`config.mk`:
```
export PLATFORM = asap7
export DESIGN_NAME = hex_keypad_scanner_flat
export DESIGN_NICKNAME = d
export VERILOG_FILES = /design/src/rtl/hex_keypad_scanner_if.sv /design/src/rtl/hex_keypad_scanner.sv /design/src/flat_wrapper.sv
export SDC_FILE = /design/constraint.sdc
export NUM_CORES = 1
export LEC_CHECK = 0
export BUFFER_PORTS_ARGS = -buffer_cell BUFx4_ASAP7_75t_R
export CORE_ASPECT_RATIO = 1.25
export CORE_MARGIN = 3
export CORE_UTILIZATION = 30
export CORNER = BC
export DETAILED_ROUTE_END_ITERATION = 10
export PLACE_DENSITY_LB_ADDON = 0.12
export SLEW_MARGIN = 15
export SYNTH_ARGS = -nofsm -noshare
export SYNTH_HDL_FRONTEND = slang
export SYNTH_SLANG_ARGS = --single-unit
export TNS_END_PERCENT = 20
```
`constraint.sdc`:
```
# times in ps, capacitances in fF
create_clock -name clk -period 290 [get_ports clk]
set_input_delay 14.5 -clock clk [delete_from_list [all_inputs] [get_ports clk]]
set_output_delay 14.5 -clock clk [all_outputs]
set_load 0.5 [all_outputs]
```
`src/rtl/hex_keypad_scanner_if.sv`:
```
// rtl/hex_keypad_scanner_if.sv - keypad matrix and key/number output bundle for the hex keypad scanner
interface hex_keypad_scanner_if;
   logic [3:0]  row_n;
   logic        clear;
   logic [3:0]  col_n;
   logic        key_valid;
   logic [3:0]  key_code;
   logic        key_held;
   logic [15:0] number;

   // scanner side
   modport slave (
      input  row_n, clear,
      output col_n, key_valid, key_code, key_held, number
   );

   // keypad / consumer side
   modport master (
      output row_n, clear,
      input  col_n, key_valid, key_code, key_held, number
   );
endinterface

```
`src/rtl/hex_keypad_scanner.sv`:
```
// rtl/hex_keypad_scanner.sv - 4x4 hex keypad scanner with debounce, key events and 16-bit digit entry
module hex_keypad_scanner #(
   parameter int SCAN_DIV       = 50000,
   parameter int DEBOUNCE_SCANS = 4
) (
   input logic                 clk,
   input logic                 rst,
   hex_keypad_scanner_if.slave kp
);

   localparam int PW = $clog2(SCAN_DIV);
   localparam int CW = $clog2(DEBOUNCE_SCANS + 1);

   localparam logic [PW-1:0] PRESC_MAX = PW'(SCAN_DIV - 1);
   localparam logic [PW-1:0] PRESC_ONE = PW'(1);
   localparam logic [CW-1:0] CNT_ONE   = CW'(1);
   localparam logic [CW-1:0] CNT_DONE  = CW'(DEBOUNCE_SCANS);

   localparam logic [2:0] S_SCAN     = 3'd0;
   localparam logic [2:0] S_DEBOUNCE = 3'd1;
   localparam logic [2:0] S_ACCEPT   = 3'd2;
   localparam logic [2:0] S_HELD     = 3'd3;
   localparam logic [2:0] S_RELEASE  = 3'd4;

   logic [3:0]    sync1_q, sync2_q;
   logic [PW-1:0] presc_q, presc_d;
   logic [1:0]    col_q, col_d;
   logic [2:0]    state_q, state_d;
   logic [CW-1:0] cnt_q, cnt_d;
   logic [1:0]    cand_row_q, cand_row_d;
   logic          key_valid_q, key_valid_d;
   logic [3:0]    key_code_q, key_code_d;
   logic          key_held_q, key_held_d;
   logic [15:0]   number_q, number_d;

   logic [3:0]    rs;
   logic          tick;
   logic          hit;
   logic [1:0]    hit_row;
   logic [CW-1:0] cnt_inc;
   logic          enter_accept;

   assign rs      = sync2_q;
   assign tick    = (presc_q == PRESC_MAX);
   assign hit     = ~&rs;
   assign cnt_inc = cnt_q + CNT_ONE;

   assign kp.col_n     = ~(4'b0001 << col_q);
   assign kp.key_valid = key_valid_q;
   assign kp.key_code  = key_code_q;
   assign kp.key_held  = key_held_q;
   assign kp.number    = number_q;

   // Two-flop synchronizer for the asynchronous row inputs; idles high like the pull-ups
   always_ff @(posedge clk) begin
      if (rst) begin
         sync1_q <= 4'b1111;
         sync2_q <= 4'b1111;
      end else begin
         sync1_q <= kp.row_n;
         sync2_q <= sync1_q;
      end
   end

   // Row priority decode: lowest row index wins when several rows are low
   always_comb begin
      hit_row = 2'd0;
      if (!rs[0])      hit_row = 2'd0;
      else if (!rs[1]) hit_row = 2'd1;
      else if (!rs[2]) hit_row = 2'd2;
      else if (!rs[3]) hit_row = 2'd3;
   end

   // Prescaler, scan/debounce FSM and digit-entry next-state logic
   always_comb begin
      presc_d      = tick ? '0 : presc_q + PRESC_ONE;
      col_d        = col_q;
      state_d      = state_q;
      cnt_d        = cnt_q;
      cand_row_d   = cand_row_q;
      key_valid_d  = 1'b0;
      key_code_d   = key_code_q;
      key_held_d   = key_held_q;
      number_d     = kp.clear ? 16'h0000 : number_q;
      enter_accept = 1'b0;

      case (state_q)
         S_SCAN: begin
            if (tick) begin
               if (hit) begin
                  cand_row_d = hit_row;
                  cnt_d      = CNT_ONE;
                  if (DEBOUNCE_SCANS == 1) enter_accept = 1'b1;
                  else                     state_d      = S_DEBOUNCE;
               end else begin
                  col_d = col_q + 2'd1;
               end
            end
         end
         S_DEBOUNCE: begin
            if (tick) begin
               if (hit && (hit_row == cand_row_q)) begin
                  cnt_d = cnt_inc;
                  if (cnt_inc == CNT_DONE) enter_accept = 1'b1;
               end else begin
                  cnt_d   = '0;
                  state_d = S_SCAN;
                  col_d   = col_q + 2'd1;
               end
            end
         end
         S_ACCEPT: begin
            // A coincident clear wipes the old digits but keeps the new one
            number_d = kp.clear ? {12'h000, key_code_q} : {number_q[11:0], key_code_q};
            state_d  = S_HELD;
         end
         S_HELD: begin
            if (tick && !hit) begin
               cnt_d = CNT_ONE;
               if (DEBOUNCE_SCANS == 1) begin
                  cnt_d      = '0;
                  key_held_d = 1'b0;
                  state_d    = S_SCAN;
                  col_d      = col_q + 2'd1;
               end else begin
                  state_d = S_RELEASE;
               end
            end
         end
         S_RELEASE: begin
            if (tick) begin
               if (!hit) begin
                  cnt_d = cnt_inc;
                  if (cnt_inc == CNT_DONE) begin
                     cnt_d      = '0;
                     key_held_d = 1'b0;
                     state_d    = S_SCAN;
                     col_d      = col_q + 2'd1;
                  end
               end else begin
                  state_d = S_HELD;
               end
            end
         end
         default: state_d = S_SCAN;
      endcase

      // Column stays frozen while a key is in flight, so the candidate column is col_q
      if (enter_accept) begin
         state_d     = S_ACCEPT;
         key_valid_d = 1'b1;
         key_code_d  = {cand_row_d, col_q};
         key_held_d  = 1'b1;
      end
   end

   // State registers with synchronous active-high reset
   always_ff @(posedge clk) begin
      if (rst) begin
         presc_q     <= '0;
         col_q       <= 2'd0;
         state_q     <= S_SCAN;
         cnt_q       <= '0;
         cand_row_q  <= 2'd0;
         key_valid_q <= 1'b0;
         key_code_q  <= 4'h0;
         key_held_q  <= 1'b0;
         number_q    <= 16'h0000;
      end else begin
         presc_q     <= presc_d;
         col_q       <= col_d;
         state_q     <= state_d;
         cnt_q       <= cnt_d;
         cand_row_q  <= cand_row_d;
         key_valid_q <= key_valid_d;
         key_code_q  <= key_code_d;
         key_held_q  <= key_held_d;
         number_q    <= number_d;
      end
   end

endmodule

```
`src/flat_wrapper.sv`:
```
// flat-port wrapper written by rule: the top's interface ports become plain ports
module hex_keypad_scanner_flat 
#(
   parameter int SCAN_DIV       = 50000,
   parameter int DEBOUNCE_SCANS = 4
)
  (clk, rst, kp_row_n, kp_clear, kp_col_n, kp_key_valid, kp_key_code, kp_key_held, kp_number);
  hex_keypad_scanner_if kp_i ();
  input logic clk;
  input logic rst;
  input wire logic [$bits(kp_i.row_n)-1:0] kp_row_n;
  input wire logic [$bits(kp_i.clear)-1:0] kp_clear;
  output wire logic [$bits(kp_i.col_n)-1:0] kp_col_n;
  output wire logic [$bits(kp_i.key_valid)-1:0] kp_key_valid;
  output wire logic [$bits(kp_i.key_code)-1:0] kp_key_code;
  output wire logic [$bits(kp_i.key_held)-1:0] kp_key_held;
  output wire logic [$bits(kp_i.number)-1:0] kp_number;
  assign kp_i.row_n = kp_row_n;
  assign kp_i.clear = kp_clear;
  assign kp_col_n = kp_i.col_n;
  assign kp_key_valid = kp_i.key_valid;
  assign kp_key_code = kp_i.key_code;
  assign kp_key_held = kp_i.key_held;
  assign kp_number = kp_i.number;
  hex_keypad_scanner #(.SCAN_DIV(SCAN_DIV), .DEBOUNCE_SCANS(DEBOUNCE_SCANS)) u_core (.clk(clk), .rst(rst), .kp(kp_i));
endmodule
```
`asap7_excerpts/config.mk`:
```
# Excerpt of asap7/config.mk
# A value set with ?= is a default, which the design's own settings replace.
export DONT_USE_CELLS          = *x1p*_ASAP7* *xp*_ASAP7*
export DONT_USE_CELLS          += SDF* ICG*
export IO_PLACER_H             ?= M4
export IO_PLACER_V             ?= M5
export PLACE_DENSITY ?= 0.60
export MIN_ROUTING_LAYER       ?= M2
export MIN_CLK_ROUTING_LAYER   ?= M4
export MAX_ROUTING_LAYER       ?= M7
```
`asap7_excerpts/tech.lef`:
```
# Excerpt of asap7/lef/asap7_tech_1x_201209.lef
LAYER M2
  TYPE ROUTING ;
  DIRECTION HORIZONTAL ;
  WIDTH 0.018 ;
  PITCH 0.045 0.036 ;
END M2
LAYER M3
  TYPE ROUTING ;
  DIRECTION VERTICAL ;
  PITCH 0.036 ;
  WIDTH 0.018 ;
END M3
LAYER M4
  TYPE ROUTING ;
  DIRECTION HORIZONTAL ;
  PITCH 0.048 ;
  WIDTH 0.024 ;
END M4
LAYER M5
  TYPE ROUTING ;
  DIRECTION VERTICAL ;
  PITCH 0.048 ;
  WIDTH 0.024 ;
END M5
LAYER M6
  TYPE ROUTING ;
  DIRECTION HORIZONTAL ;
  PITCH 0.064 ;
  WIDTH 0.032 ;
END M6
LAYER M7
  TYPE ROUTING ;
  DIRECTION VERTICAL ;
  PITCH 0.064 ;
  WIDTH 0.032 ;
  TYPE ROUTING ;
  DIRECTION VERTICAL ;
END M7
# Excerpt of asap7/lef/asap7sc7p5t_28_R_1x_220121a.lef
SITE asap7sc7p5t
  CLASS CORE ;
  SIZE 0.054 BY 0.270 ;
END asap7sc7p5t
```
`asap7_excerpts/setRC.tcl`:
```
# Excerpt of asap7/setRC.tcl
# kohm/um and fF/um, for estimates until the routed wires are extracted.
set_layer_rc -layer M2 -resistance 4.62311E-02 -capacitance 1.84542E-01
set_layer_rc -layer M3 -resistance 3.63251E-02 -capacitance 1.53955E-01
set_layer_rc -layer M4 -resistance 2.03083E-02 -capacitance 1.89434E-01
set_layer_rc -layer M5 -resistance 1.93005E-02 -capacitance 1.71593E-01
set_layer_rc -layer M6 -resistance 1.18619E-02 -capacitance 1.76146E-01
set_layer_rc -layer M7 -resistance 1.25311E-02 -capacitance 1.47030E-01
set_wire_rc -signal -resistance 3.23151E-02 -capacitance 1.73323E-01
set_wire_rc -clock -resistance 5.13971E-02 -capacitance 1.44549E-01
```
`asap7_excerpts/cells.lib`:
```
/* Excerpt of the cell library that the flow read, with its values unchanged. Cells: for some kinds
   of gate, the type with the most total area after synthesis (run 1). It also covers part of the
   worst setup path after layout (run 1). Delay tables are given for some arcs of that path, cut to
   the rows and columns near its slews and loads. Where several tables fit an arc's edges, the
   slowest sets its delay; tables that set no delay on this path are left out. Further tables are
   examples, with their first few index points only. Units and nominal conditions, the same in each
   file, are given once. Everything else is left out. */
/* asap7/lib/NLDM/asap7sc7p5t_AO_RVT_FF_nldm_211120.lib.gz */
library (asap7sc7p5t_AO_RVT_FF_nldm_211120) {
  delay_model : table_lookup;
  capacitive_load_unit (1,ff);
  leakage_power_unit : "1pW";
  time_unit : "1ps";
  voltage_unit : "1V";
  input_threshold_pct_fall : 50;
  input_threshold_pct_rise : 50;
  nom_temperature : 0;
  nom_voltage : 0.77;
  output_threshold_pct_fall : 50;
  output_threshold_pct_rise : 50;
  slew_lower_threshold_pct_fall : 10;
  slew_lower_threshold_pct_rise : 10;
  slew_upper_threshold_pct_fall : 90;
  slew_upper_threshold_pct_rise : 90;
  operating_conditions (PVT_0P77V_0C) {
    process : 1;
    temperature : 0;
    voltage : 0.77;
  }
  lu_table_template (delay_template_7x7_x1) {
    variable_1 : input_net_transition;
    variable_2 : total_output_net_capacitance;
  }
  cell (AOI221x1_ASAP7_75t_R) {
    area : 0.20412;
    pin (Y) {
      direction : output;
      function : "(!A1 * !B1 * !C) + (!A1 * !B2 * !C) + (!A2 * !B1 * !C) + (!A2 * !B2 * !C)";
      max_capacitance : 46.08;
      timing () {
        related_pin : "B2";
        timing_sense : negative_unate;
        timing_type : combinational;
        when : "(A1 * !A2 * B1 * !C)";
        cell_fall (delay_template_7x7_x1) {
          index_1 ("40, 80");
          index_2 ("1.44, 2.88");
          values ( \
            "18.9991, 25.5331", \
            "23.6714, 31.2558" \
          );
        }
      }
    }
    pin (A1) {
      direction : input;
      capacitance : 0.975663;
    }
    pin (A2) {
      direction : input;
      capacitance : 0.929709;
    }
    pin (B1) {
      direction : input;
      capacitance : 0.978058;
    }
    pin (B2) {
      direction : input;
      capacitance : 0.937198;
    }
    pin (C) {
      direction : input;
      capacitance : 0.953341;
    }
  }
}
/* asap7/lib/NLDM/asap7sc7p5t_INVBUF_RVT_FF_nldm_220122.lib.gz */
library (asap7sc7p5t_INVBUF_RVT_FF_nldm_211120) {
  cell (INVx1_ASAP7_75t_R) {
    area : 0.04374;
    leakage_power () {
      value : 32.6162;
    }
    pin (Y) {
      direction : output;
      function : "!A";
      max_capacitance : 46.08;
    }
    pin (A) {
      direction : input;
      capacitance : 0.683716;
    }
  }
}
/* asap7/lib/NLDM/asap7sc7p5t_SIMPLE_RVT_FF_nldm_211120.lib.gz */
library (asap7sc7p5t_SIMPLE_RVT_FF_nldm_250407) {
  lu_table_template (delay_template_7x7) {
    variable_1 : input_net_transition;
    variable_2 : total_output_net_capacitance;
  }
  cell (AND3x1_ASAP7_75t_R) {
    area : 0.08748;
    cell_leakage_power : 64.4823;
    leakage_power () {
      value : 64.4823;
    }
    pin (Y) {
      direction : output;
      function : "(A * B * C)";
      max_capacitance : 46.08;
    }
    pin (A) {
      direction : input;
      capacitance : 0.653322;
    }
    pin (B) {
      direction : input;
      capacitance : 0.612447;
    }
    pin (C) {
      direction : input;
      capacitance : 0.645417;
    }
  }
  cell (NAND2x1_ASAP7_75t_R) {
    area : 0.08748;
    cell_leakage_power : 73.0228;
    leakage_power () {
      value : 73.0228;
    }
    pin (Y) {
      direction : output;
      function : "(!A) + (!B)";
      max_capacitance : 46.08;
    }
    pin (A) {
      direction : input;
      capacitance : 1.07898;
    }
    pin (B) {
      direction : input;
      capacitance : 1.08055;
    }
  }
  cell (NOR2x1_ASAP7_75t_R) {
    area : 0.08748;
    cell_leakage_power : 45.8729;
    leakage_power () {
      value : 45.8729;
    }
    pin (Y) {
      direction : output;
      function : "(!A * !B)";
      max_capacitance : 46.08;
    }
    pin (A) {
      direction : input;
      capacitance : 1.08944;
    }
    pin (B) {
      direction : input;
      capacitance : 1.10419;
    }
  }
  cell (NOR3x1_ASAP7_75t_R) {
    area : 0.16038;
    pin (Y) {
      direction : output;
      function : "(!A * !B * !C)";
      max_capacitance : 46.08;
      timing () {
        related_pin : "C";
        timing_sense : negative_unate;
        timing_type : combinational;
        cell_rise (delay_template_7x7) {
          index_1 ("10, 20, 40");
          index_2 ("2.88, 5.76, 11.52");
          values ( \
            "15.6002, 23.1155, 38.0674", \
            "17.5203, 25.0658, 40.0496", \
            "20.1755, 28.3482, 43.5199" \
          );
        }
      }
    }
    pin (A) {
      direction : input;
      capacitance : 1.43523;
    }
    pin (B) {
      direction : input;
      capacitance : 1.39649;
    }
    pin (C) {
      direction : input;
      capacitance : 1.3572;
    }
  }
  cell (OR4x1_ASAP7_75t_R) {
    area : 0.10206;
    pin (Y) {
      direction : output;
      function : "(A) + (B) + (C) + (D)";
      max_capacitance : 46.08;
      timing () {
        related_pin : "A";
        timing_sense : positive_unate;
        timing_type : combinational;
        cell_fall (delay_template_7x7) {
          index_1 ("20, 40");
          index_2 ("1.44, 2.88, 5.76");
          values ( \
            "28.3186, 33.0125, 40.9382", \
            "33.297, 38.0753, 46.0905" \
          );
        }
      }
    }
    pin (A) {
      direction : input;
      capacitance : 0.65693;
    }
    pin (B) {
      direction : input;
      capacitance : 0.613645;
    }
    pin (C) {
      direction : input;
      capacitance : 0.612334;
    }
    pin (D) {
      direction : input;
      capacitance : 0.630443;
    }
  }
}
/* asap7/lib/NLDM/asap7sc7p5t_SEQ_RVT_FF_nldm_220123.lib */
library (asap7sc7p5t_SEQ_RVT_FF_nldm_220123) {
  lu_table_template (delay_template_7x7) {
    variable_1 : input_net_transition;
    variable_2 : total_output_net_capacitance;
  }
  power_lut_template (passive_power_template_7x1) {
    variable_1 : input_transition_time;
  }
  cell (DFFHQNx1_ASAP7_75t_R) {
    area : 0.2916;
    leakage_power () {
      value : 150.698;
    }
    pin (QN) {
      direction : output;
      function : "IQN";
      max_capacitance : 46.08;
      timing () {
        related_pin : "CLK";
        timing_sense : non_unate;
        timing_type : rising_edge;
        cell_fall (delay_template_7x7) {
          index_1 ("20, 40, 80");
          index_2 ("2.88, 5.76, 11.52");
          values ( \
            "45.8049, 54.6668, 69.46", \
            "49.7248, 58.5865, 73.3693", \
            "54.8955, 63.7651, 78.5317" \
          );
        }
      }
    }
    pin (CLK) {
      direction : input;
      capacitance : 0.52201;
      internal_power () {
        when : "(!D * !QN)";
        fall_power (passive_power_template_7x1) {
          index_1 ("5, 10, 20");
          values ( \
            "0.729938, 0.724046, 0.718802" \
          );
        }
      }
    }
    pin (D) {
      direction : input;
      capacitance : 0.62135;
    }
    ff (IQN,IQNN) {
      clocked_on : "CLK";
      next_state : "!D";
    }
  }
}
```
# Use of the excerpt's cells after synthesis (run 1)
# lib_cell count total_area_um2
set synth_cell_usage {}
lappend synth_cell_usage {DFFHQNx1 56 16.330}
lappend synth_cell_usage {NAND2x1 33 2.887}
lappend synth_cell_usage {AND3x1 21 1.837}
lappend synth_cell_usage {INVx1 40 1.750}
lappend synth_cell_usage {NOR2x1 20 1.750}
lappend synth_cell_usage {AOI221x1 2 0.408}
lappend synth_cell_usage {OR4x1 4 0.408}
lappend synth_cell_usage {NOR3x1 2 0.321}
lappend synth_cell_usage {{types not in the excerpt (26)} 118 12.131}
lappend synth_cell_usage {total 296 37.821}

# Worst setup path after layout (run 1), arc by arc
# Loads are pin plus wire capacitance. Wire resistance can move a delay away from a plain table lookup.
dict set report layout_path_start {
  path_kind {register -> register}
  launch_clock_arrival_ps 44.3
}
# lib_cell arc edge_in_out wire_delay_in_ps in_slew_ps output_load_fF cell_delay_ps
set layout_arcs {}
lappend layout_arcs {DFFHQNx1 {CLK -> QN} {rise -> fall} 0.0 23.0 5.00 52.6}
lappend layout_arcs {OR4x1 {A -> Y} {fall -> fall} 0.5 36.6 2.70 36.5}
lappend layout_arcs {OR4x1 {C -> Y} {fall -> fall} 0.2 20.8 1.44 30.6}
lappend layout_arcs {NOR3x1 {C -> Y} {fall -> rise} 0.1 14.0 8.77 30.8}
lappend layout_arcs {AOI221x1 {B2 -> Y} {rise -> fall} 2.0 59.8 2.86 28.2}
lappend layout_arcs {OR5x1 {C -> Y} {fall -> fall} 0.1 43.0 0.49 35.1}
lappend layout_arcs {OA211x2 {B -> Y} {fall -> fall} 0.0 10.3 0.68 25.7}
dict set report layout_path_end {
  t_arrival_ps 286.8
  required_time_ps 335.0
  setup_slack_ps 48.2
}

==> results of run 1 <==
==> cells in the final DEF (no fill, tap or decap), types with 3 or more instances in the layout <==
cell / n
NAND2x1: 33
OR3x1: 13
OR5x1: 4
AO22x1: 3
OA211x2: 13
OA21x2: 12
AO21x1: 13
BUFx3: 3
OR4x1: 4
AND2x2: 9
OR2x2: 14
BUFx2: 9
BUFx4: 37
NOR2x1: 20
INVx1: 40
DFFHQNx1: 56
AND3x1: 21
OAI21x1: 4
==> registers in the layout, summed over array words and instances (netlist names) <==
name                 flops
u_core.presc_q          16
u_core.kp.key_held       1
u_core.rs                4
u_core.kp.key_valid      1
u_core.state_q           3
u_core.sync1_q           4
u_core.kp.key_code       4
u_core.col_q             2
u_core.cnt_q             3
u_core.kp.number        16
u_core.cand_row_q        2
==> through the flow <==
step | instances | hold slack, ps | instance area, µm² | utilization
2_1_floorplan | 296 | 19.1 | 37.8 | -
3_3_place_gp | 409 | 30.8 | 43.1 | 0.355
3_5_place_dp | 409 | 30.9 | 43.1 | 0.355
4_1_cts | 426 | 0.895 | 44.7 | 0.368
5_1_grt | 426 | 0.530 | 44.7 | 0.368
6_report | 426 | 1.53 | 44.7 | 0.368
==> power by group through the flow <==
stage	clock network, mW	registers, mW	logic [mW]
global route	0.186	0.296	0.0302
CTS	0.180	0.295	0.0291
floorplan	0	0.307	0.0217
finish	0.174	0.295	0.0286
detailed placement	0	0.307	0.0263
global placement	0	0.307	0.0264
==> kinds of logic after synthesis <==
kind of cell,Yosys count
AOI/OAI and AO/OA,52
xor gates and xnor gates,4
buffers and inverters,53
DFF,56
and+or+nand+nor,131
==> layout make-up <==
cell class              count  share of cell area
inverters                  41              0.0404
well taps                  90              0.0587
flip-flops and latches     56               0.365
multi-input cells         187               0.420
clock inverters             2             0.00489
clock buffers               6              0.0166
repair buffers             44              0.0936
==> final timing paths <==
kind | cells past startpoint | end | startpoint | slack, ps
max reg2reg | 6 | u_core.state_q[0] | u_core.presc_q[0] | 48
max | 6 | u_core.state_q[0] | u_core.presc_q[0] | 48
min | 4 | u_core.kp.number[3] | kp_clear | 2
min reg2reg | 1 | u_core.rs[1] | u_core.sync1_q[1] | 31
==> timing repair <==
action	CTS	global route
hold buffers	9	0
setup buffers	0	0
endpoints found under the hold margin	11	0
==> worst register-to-register path, stage by stage, from the launching register on <==
cell and delay, ps:
DFFHQNx1 53, OR4x1 37, OR4x1 31, NOR3x1 31, AOI221x1 30, OR5x1 35
OA211x2 26
==> per-layer routing <==
| metal | vias up | wire [µm] | track usage |
|---|---|---|---|
| M7 | - | 0 | 0 |
| M6 | 0 | 0 | 0 |
| M5 | 0 | 26 | 0.0101 |
| M4 | 20 | 37 | 0.0110 |
| M3 | 75 | 348 | 0.0597 |
| M2 | 1302 | 305 | 0.0639 |
| M1 | 1058 | - | - |
==> impl_metrics.json, run 1 <==
{
  "outcome": "completed",
  "via_count": 2455,
  "path_class": "register to register",
  "cts_tree": "done",
  "min_path_type": "input port to register",
  "antenna_left": 0,
  "final.period_utilization": 0.834,
  "p_int_mw": 0.378,
  "synth_compound_area_frac": 0.156,
  "grt_pass1_vias": 2379,
  "avgRoutedWirePerCell_um": 1.69,
  "crit_required_ps": 335,
  "synthSimpleGateAreaFrac": 0.324,
  "worst_pin_slew_ps": 68.3,
  "period_needed_ps": 242,
  "power.clock.fraction": 0.349,
  "drt_wl_total_um": 718,
  "synth_cell_types": 34,
  "synth.most_common_cell": "DFFHQNx1",
  "switchingPower_mw": 0.120,
  "synthCells": 296,
  "clk_latency_ps": 46,
  "synth_fp_nets": 303,
  "finalSetupViolCount": 0,
  "p_comb_frac": 0.057,
  "power_mw": 0.497,
  "skew_ps": 4.04,
  "die_area_um2": 298,
  "slew-limit-headroom": 0.787,
  "grt-ovfl-total": 0,
  "hold_viol_final": 0,
  "grt_max_degree": 29,
  "peakVddDrop_mv": 3.25,
  "setup_ws_ps": 48.2,
  "critPathCaptureType": "register",
  "synth_warnings": 1,
  "htree_levels": 2,
  "ys_top_cells_by_count": "DFFHQNx1 (56), INVx1 (40), NAND2x1 (33)",
  "power_frac_seq": 0.594,
  "cts.clk_slew.worst_paths_ps": 25,
  "cap_violations": 0,
  "switching_share": 0.241,
  "cts_buffer_depth": 2,
  "drv_slew": 0,
  "synth_top_area_share": 0.432,
  "finalWeightedCongestion": 0.517,
  "place_ws_ps": 44.4,
  "vias_per_cell": 5.76,
  "n_antenna_cell": 0,
  "arrival_ps": 287,
  "slowest_delay_ps": 53,
  "track_usage": 0.0299,
  "path_delay_family": "simple AND/OR/NAND/NOR gates",
  "path_cells": "OR4x1 > OR4x1 > NOR3x1 > AOI221x1 > OR5x1 > OA211x2",
  "syn-cell-area_um2": 37.8,
  "ios": 33,
  "drive_gt1_frac": 0.333,
  "core_um2": 121,
  "synthAdderAreaFrac": 0,
  "portBuffers": 32,
  "startpoint_type": "register",
  "firstDrtPassIters": 3,
  "drc": 0,
  "slowest_stage": "DFFHQNx1",
  "root_buffer": "BUFx4",
  "clock-sinks": 56,
  "start_util": 0.312,
  "cpMostUsedCell": "OR4x1",
  "nFillCells": 629,
  "drt_iter0_markers": 78,
  "rsz0062_at_grt": "no",
  "seqCellArea_um2": 16.3,
  "yosysTopAreaCell": "DFFHQNx1",
  "setup_tns_ps": 0,
  "synth-seq-cells": 56,
  "multi_input_area_um2": 18.8,
  "row_count": 45,
  "synth_comb_area_leader": "simple AND/OR/NAND/NOR gates",
  "syn2layout_area_growth_pct": 18.2,
  "grt_pass1_wl_um": 1170,
  "fin_nets": 342,
  "die_x_um": 16.0,
  "synth-main-ff-cell": "DFFHQNx1",
  "synthXorXnorAreaFrac": 0.0170,
  "synth_area_leaders": "DFFHQNx1 (43%), NAND2x1 (7.6%), AND3x1 (4.9%)",
  "post_cts_resized": 0,
  "syn_avg_cell_area_um2": 0.128,
  "cts_buffers": 5,
  "synth_seq_area_share": 0.432,
  "die_h_um": 18.6,
  "path_buf_inv": 0,
  "cp_max_fo": 9,
  "p_leak_nw": 29.7,
  "async_flop_share": 0,
  "fmax_ghz": 4.14,
  "post-dp-hpwl_um": 566,
  "power_density_mw_per_mm2": 11100
}
No activity file was read; power rests on OpenSTA's default activity.
==> inputs of run 2 (changes only) <==
--- a/config.mk
+++ b/config.mk
@@ -5,6 +5,7 @@
 export SDC_FILE = /design/constraint.sdc
 export NUM_CORES = 1
 export LEC_CHECK = 0
+export ABC_AREA = 1
 export BUFFER_PORTS_ARGS = -buffer_cell BUFx4_ASAP7_75t_R
 export CORE_ASPECT_RATIO = 1.25
 export CORE_MARGIN = 3
==> constraint.sdc (replaced) <==
# times in ps, capacitances in fF
create_clock -name clk -period 210 [get_ports clk]
set_input_delay 10.5 -clock clk [delete_from_list [all_inputs] [get_ports clk]]
set_output_delay 10.5 -clock clk [all_outputs]
set_load 0.5 [all_outputs]
==> impl_metrics.json, run 2 <==
{
  "drt_wl_total_um": 857,
  "wl_m3_um": 439,
  "core_um2": 144,
  "synth_comb_area_leader": "simple AND/OR/NAND/NOR gates",
  "synthSimpleGateAreaFrac": 0.370,
  "via_count": 2893,
  "crit_required_ps": 247,
  "fin_nets": 433,
  "synth_warnings": 1,
  "grt_pass1_vias": 2898,
  "synth-seq-cells": 56,
  "cts_buffer_depth": 2,
  "vias_per_cell": 5.51,
  "fmax_ghz": 5.05,
  "drt_iter0_markers": 57,
  "synth.most_common_cell": "INVx1",
  "reg2reg_to": "u_core.kp.key_code[2]",
  "portBuffers": 32,
  "worst_pin_slew_ps": 76.5,
  "rsz0062_at_grt": "no",
  "grt-ovfl-total": 0,
  "die_x_um": 16.9,
  "die_area_um2": 334,
  "wl_m4_um": 38,
  "startpoint_type": "register",
  "synth_cell_types": 29,
  "htree_levels": 2,
  "setup_tns_ps": 0,
  "async_flop_share": 0,
  "m2_length_um": 345,
  "critPathCaptureType": "register",
  "n_antenna_cell": 0,
  "syn2layout_area_growth_pct": 20.6,
  "cts_buffers": 5,
  "peakVddDrop_mv": 4.96,
  "synthCells": 366,
  "layout_commonest_cell": "INVx1",
  "p_leak_nw": 35.5,
  "drive_gt1_frac": 0.337,
  "top_layer": "M5",
  "path_class": "register to register",
  "synthAdderAreaFrac": 0,
  "finalWeightedCongestion": 0.554,
  "arrival_ps": 235,
  "start_util": 0.311,
  "yosysTopAreaCell": "DFFHQNx1",
  "cap_violations": 0,
  "die_h_um": 19.7,
  "syn-cell-area_um2": 44.9,
  "final.period_utilization": 0.944,
  "hold_end": "u_core.state_q[1]",
  "final_cell_mix": "INVx1 (62), DFFHQNx1 (56), NAND2x1 (42)",
  "r2r_slack_ps": 12,
  "avgRoutedWirePerCell_um": 1.63,
  "skew_ps": 4.30,
  "min_path_type": "input port to register",
  "setup_ws_ps": 11.8,
  "slew-limit-headroom": 0.761,
  "hold_path.startpoint": "rst",
  "ys_top_cells_by_count": "INVx1 (62), DFFHQNx1 (56), NAND2x1 (42)",
  "reg2reg_depth": 9,
  "r2r_start": "u_core.presc_q[9]",
  "synthXorXnorAreaFrac": 0.00714,
  "syn_avg_cell_area_um2": 0.123,
  "power_density_mw_per_mm2": 14600,
  "row_count": 49,
  "hold_viol_final": 0,
  "clk_latency_ps": 48,
  "hold_depth": 4,
  "synth_fp_nets": 373,
  "grt_max_degree": 23,
  "cp_max_fo": 6,
  "synth-main-ff-cell": "DFFHQNx1",
  "outcome": "completed",
  "drc": 0,
  "synth_top_area_share": 0.363,
  "place_area_um2": 51.8,
  "cts_tree": "done",
  "period_needed_ps": 198,
  "finalSetupViolCount": 0,
  "drv_slew": 0,
  "post-dp-hpwl_um": 699,
  "antenna_left": 0,
  "synth_area_leaders": "DFFHQNx1 (36%), NAND2x1 (8.2%), NOR2x1 (7.0%)",
  "synth_seq_area_share": 0.363,
  "track_usage": 0.0323,
  "place_ws_ps": 8.95,
  "clock-sinks": 56,
  "grt_pass1_wl_um": 1390,
  "cts.clk_slew.worst_paths_ps": 25,
  "ios": 33,
  "nFillCells": 762,
  "firstDrtPassIters": 3,
  "finalInstanceArea_um2": 54.2,
  "root_buffer": "BUFx4",
  "synth_compound_area_frac": 0.172
}
==> run 2: changes by cell type in the layout (fill, tap and decap cells not counted), sizes merged, moves of 13 or more <==
cell | before | now
AO22 | 3 | 16
AOI21 | 1 | 16
AND2 | 10 | 29
OA211 | 13 | 0
BUF | 50 | 69
NOR2 | 20 | 47
OAI21 | 4 | 17
NAND2 | 34 | 51
INV | 43 | 69
==> run 2: cell families (layout without fill, tap and decap cells) <==
kind of cell / count (synthesis) / in the layout
simple gates: 164 / 164
buf+inv: 78 / 139
flops: 56 / 56
compound gates: 66 / 66
xor+xnor: 2 / 2
==> run 2: power breakdown <==
part           switching (mW)  leakage (nW)  internal (mW)
sequential            0.00810          8.99          0.408
clock                   0.153          1.03          0.132
combinational          0.0534          25.5         0.0388
total                   0.214          35.5          0.578
==> run 2: layer usage <==
metal | vias to the layer above | GRT usage
M7 | - | 0
M6 | 0 | 0
M5 | 0 | 0.0118
M4 | 21 | 0.0110
M3 | 62 | 0.0681
M2 | 1553 | 0.0650
M1 | 1257 | -
==> run 2: metrics by stage <==
step	std cells	utilization	total power, mW	hold WS [ps]
2_1_floorplan	366	-	0.501	15.1
3_3_place_gp	503	0.359	0.520	30.9
3_5_place_dp	503	0.359	0.520	30.7
4_1_cts	525	0.376	0.801	8.14
5_1_grt	525	0.376	0.814	9.56
6_report	525	0.376	0.792	9.41
==> run 2: how the worst max path moves through the flow <==
| stage | from | end | slack (ps) | cells past startpoint |
|---|---|---|---|---|
| after floorplan | u_core.state_q[2] | u_core.kp.key_code[2] | 8 | 11 |
| after global placement | u_core.presc_q[9] | u_core.presc_q[6] | 10 | 8 |
| after detailed placement | u_core.presc_q[9] | u_core.presc_q[7] | 9 | 8 |
| after CTS | u_core.presc_q[9] | u_core.col_q[1] | 12 | 9 |
| after global routing | u_core.presc_q[9] | u_core.presc_q[14] | 2 | 9 |
| final | u_core.presc_q[9] | u_core.kp.key_code[2] | 12 | 9 |
==> run 2: what timing repair did <==
action                     in CTS  in global routing
setup endpoints to repair       0                  0
hold buffers                   14                  0
gates resized for setup         0                  0
setup buffers                   0                  0
hold endpoints to repair        8                  0
==> run 2: cell type report <==
cell class                 instances  area (µm²)  share of cell area
multi-input combinational        232        24.7               0.455
sequential                        56        16.3               0.301
timing repair buffer              63        5.83               0.108
inverter                          68        3.11              0.0573
tap                               98        2.86              0.0527
clock buffer                       6       0.948              0.0175
clock inverter                     2       0.452             0.00834
==> run 2: worst max-delay path, cell delays in order, from the launching register on <==
cell and delay, ps:
DFFHQNx1 52, NOR2x2 16, AND2x2 18, AND2x2 17, INVx1 11, NOR2x2 18
NAND2x1 14, OA21x2 20, AOI21x1 10, OAI21x1 10
==> inputs of run 3 (changes only) <==
--- a/config.mk
+++ b/config.mk
@@ -7,7 +7,6 @@
 export LEC_CHECK = 0
 export ABC_AREA = 1
 export BUFFER_PORTS_ARGS = -buffer_cell BUFx4_ASAP7_75t_R
-export CORE_ASPECT_RATIO = 1.25
 export CORE_MARGIN = 3
 export CORE_UTILIZATION = 30
 export CORNER = BC
==> impl_metrics.json, run 3 (synthesized netlist as in run 2, its figures left out) <==
{
  "finalInstanceArea_um2": 53.4,
  "htree_levels": 2,
  "drt_iter0_markers": 53,
  "outcome": "completed",
  "place_area_um2": 51.4,
  "min_path_type": "input port to register",
  "die_area_um2": 333,
  "avgRoutedWirePerCell_um": 1.61,
  "grt-ovfl-total": 0,
  "wl_m4_um": 44,
  "peakVddDrop_mv": 3.38,
  "track_usage": 0.0318,
  "cts.clk_slew.worst_paths_ps": 24,
  "core_um2": 145,
  "drive_gt1_frac": 0.337,
  "hold_viol_final": 0,
  "firstDrtPassIters": 2,
  "cp_max_fo": 12,
  "fin_nets": 433,
  "cpMostUsedCell": "NOR2x2",
  "power_density_mw_per_mm2": 13400,
  "drc": 0,
  "startpoint_type": "register",
  "n_antenna_cell": 0,
  "critPathCaptureType": "register",
  "layout.cells.non_filler": 515,
  "drt_wl_total_um": 828,
  "post_cts_resized": 0,
  "die_x_um": 18.2,
  "setup_tns_ps": 0,
  "vias_per_cell": 5.55,
  "clk_latency_ps": 48,
  "multi_input_area_um2": 24.7,
  "worst_pin_slew_ps": 64.8,
  "cts_buffer_depth": 2,
  "wl_m3_um": 401,
  "ios": 33,
  "period_needed_ps": 199,
  "post-dp-hpwl_um": 661,
  "fmax_ghz": 5.03,
  "die_h_um": 18.2,
  "path_delay_family": "simple AND/OR/NAND/NOR gates",
  "cts_setup_buffers": 0,
  "nFillCells": 721,
  "cts_tree": "done",
  "drv_slew": 0,
  "skew_ps": 4.47,
  "m2_length_um": 362,
  "antenna_left": 0,
  "path_class": "register to register",
  "grt_pass1_wl_um": 1340,
  "dp.cells": 493,
  "finalWeightedCongestion": 0.514,
  "slowest_delay_ps": 49,
  "clock-sinks": 56,
  "rsz0062_at_grt": "no",
  "final_cell_mix": "INVx1 (62), DFFHQNx1 (56), NAND2x1 (42)",
  "grt_max_degree": 21,
  "crit_required_ps": 249,
  "grt_pass1_vias": 2794,
  "start_util": 0.310,
  "seqCellArea_um2": 16.3,
  "arrival_ps": 238,
  "r2r_slack_ps": 11,
  "timing.hold.ws_ps": 9.53,
  "path_cells": "NOR2x2 > NAND2x1 > NOR2x2 > NAND2x2 > NOR2x2 > NOR2x2 > INVx2 > BUFx3 > NOR3x1",
  "finalSetupViolCount": 0,
  "slew-limit-headroom": 0.798,
  "cts_buffers": 5,
  "row_count": 44,
  "layout_commonest_cell": "INVx1",
  "root_buffer": "BUFx4",
  "slowest_stage": "DFFHQNx1",
  "portBuffers": 32,
  "syn2layout_area_growth_pct": 18.9,
  "cap_violations": 0,
  "path_buf_inv": 2,
  "via_count": 2857,
  "p_leak_nw": 35.0,
  "final.period_utilization": 0.946
}
run 3: cell types whose count changed in the layout (fill, tap and decap cells not counted), sizes merged:
cell / delta
INV: +1
BUF: -1
run 3: final timing paths:
| kind | startpoint | cells after the start | end |
|---|---|---|---|
| setup / recovery | u_core.presc_q[1] | 9 | u_core.presc_q[14] |
| hold / removal | rst | 4 | u_core.state_q[1] |
| setup reg to reg | u_core.presc_q[1] | 9 | u_core.presc_q[14] |
| hold reg to reg | u_core.sync1_q[1] | 1 | u_core.rs[1] |
run 3: final cells by class:
class / instances / area share
repair buffers: 63 / 0.108
flip-flops and latches: 56 / 0.306
clock buffers: 5 / 0.00955
well taps: 88 / 0.0480
multi-input cells: 232 / 0.462
clock inverters: 3 / 0.00873
inverters: 68 / 0.0581
run 3: where the power goes:
| part | internal (mW) | total [mW] | switching (mW) |
|---|---|---|---|
| Combinational | 0.0389 | 0.0919 | 0.0529 |
| Sequential | 0.408 | 0.416 | 0.00814 |
| Clock | 0.0681 | 0.211 | 0.143 |
run 3: timing repair:
item,4_1_cts,5_1_grt
hold buffers,14,0
setup endpoints to repair,0,1
hold endpoints to repair,8,0
run 3: worst reg2reg max path, stage delays in order (launching register included):
cell and delay, ps:
DFFHQNx1 49, NOR2x2 15, NAND2x1 19, NOR2x2 17, NAND2x2 15, NOR2x2 16, NOR2x2 24, INVx2 10
BUFx3 17, NOR3x1 11
run 3: layer usage:
layer  part of all wire  global-route usage
M2                 0.44              0.0697
M3                 0.48              0.0624
M4                0.053              0.0126
M5                0.023             0.00939
M6                    0                   0
M7                    0                   0
run 3: metrics by stage:
| stage | utilization | power (mW) | worst slack [ps] |
|---|---|---|---|
| global route | 0.368 | 0.741 | 1.16 |
| detailed placement | 0.355 | 0.520 | 7.86 |
| floorplan | - | 0.501 | 8.27 |
| CTS | 0.368 | 0.727 | 8.20 |
| global placement | 0.355 | 0.519 | 9.99 |
| finish | 0.368 | 0.718 | 11.3 |
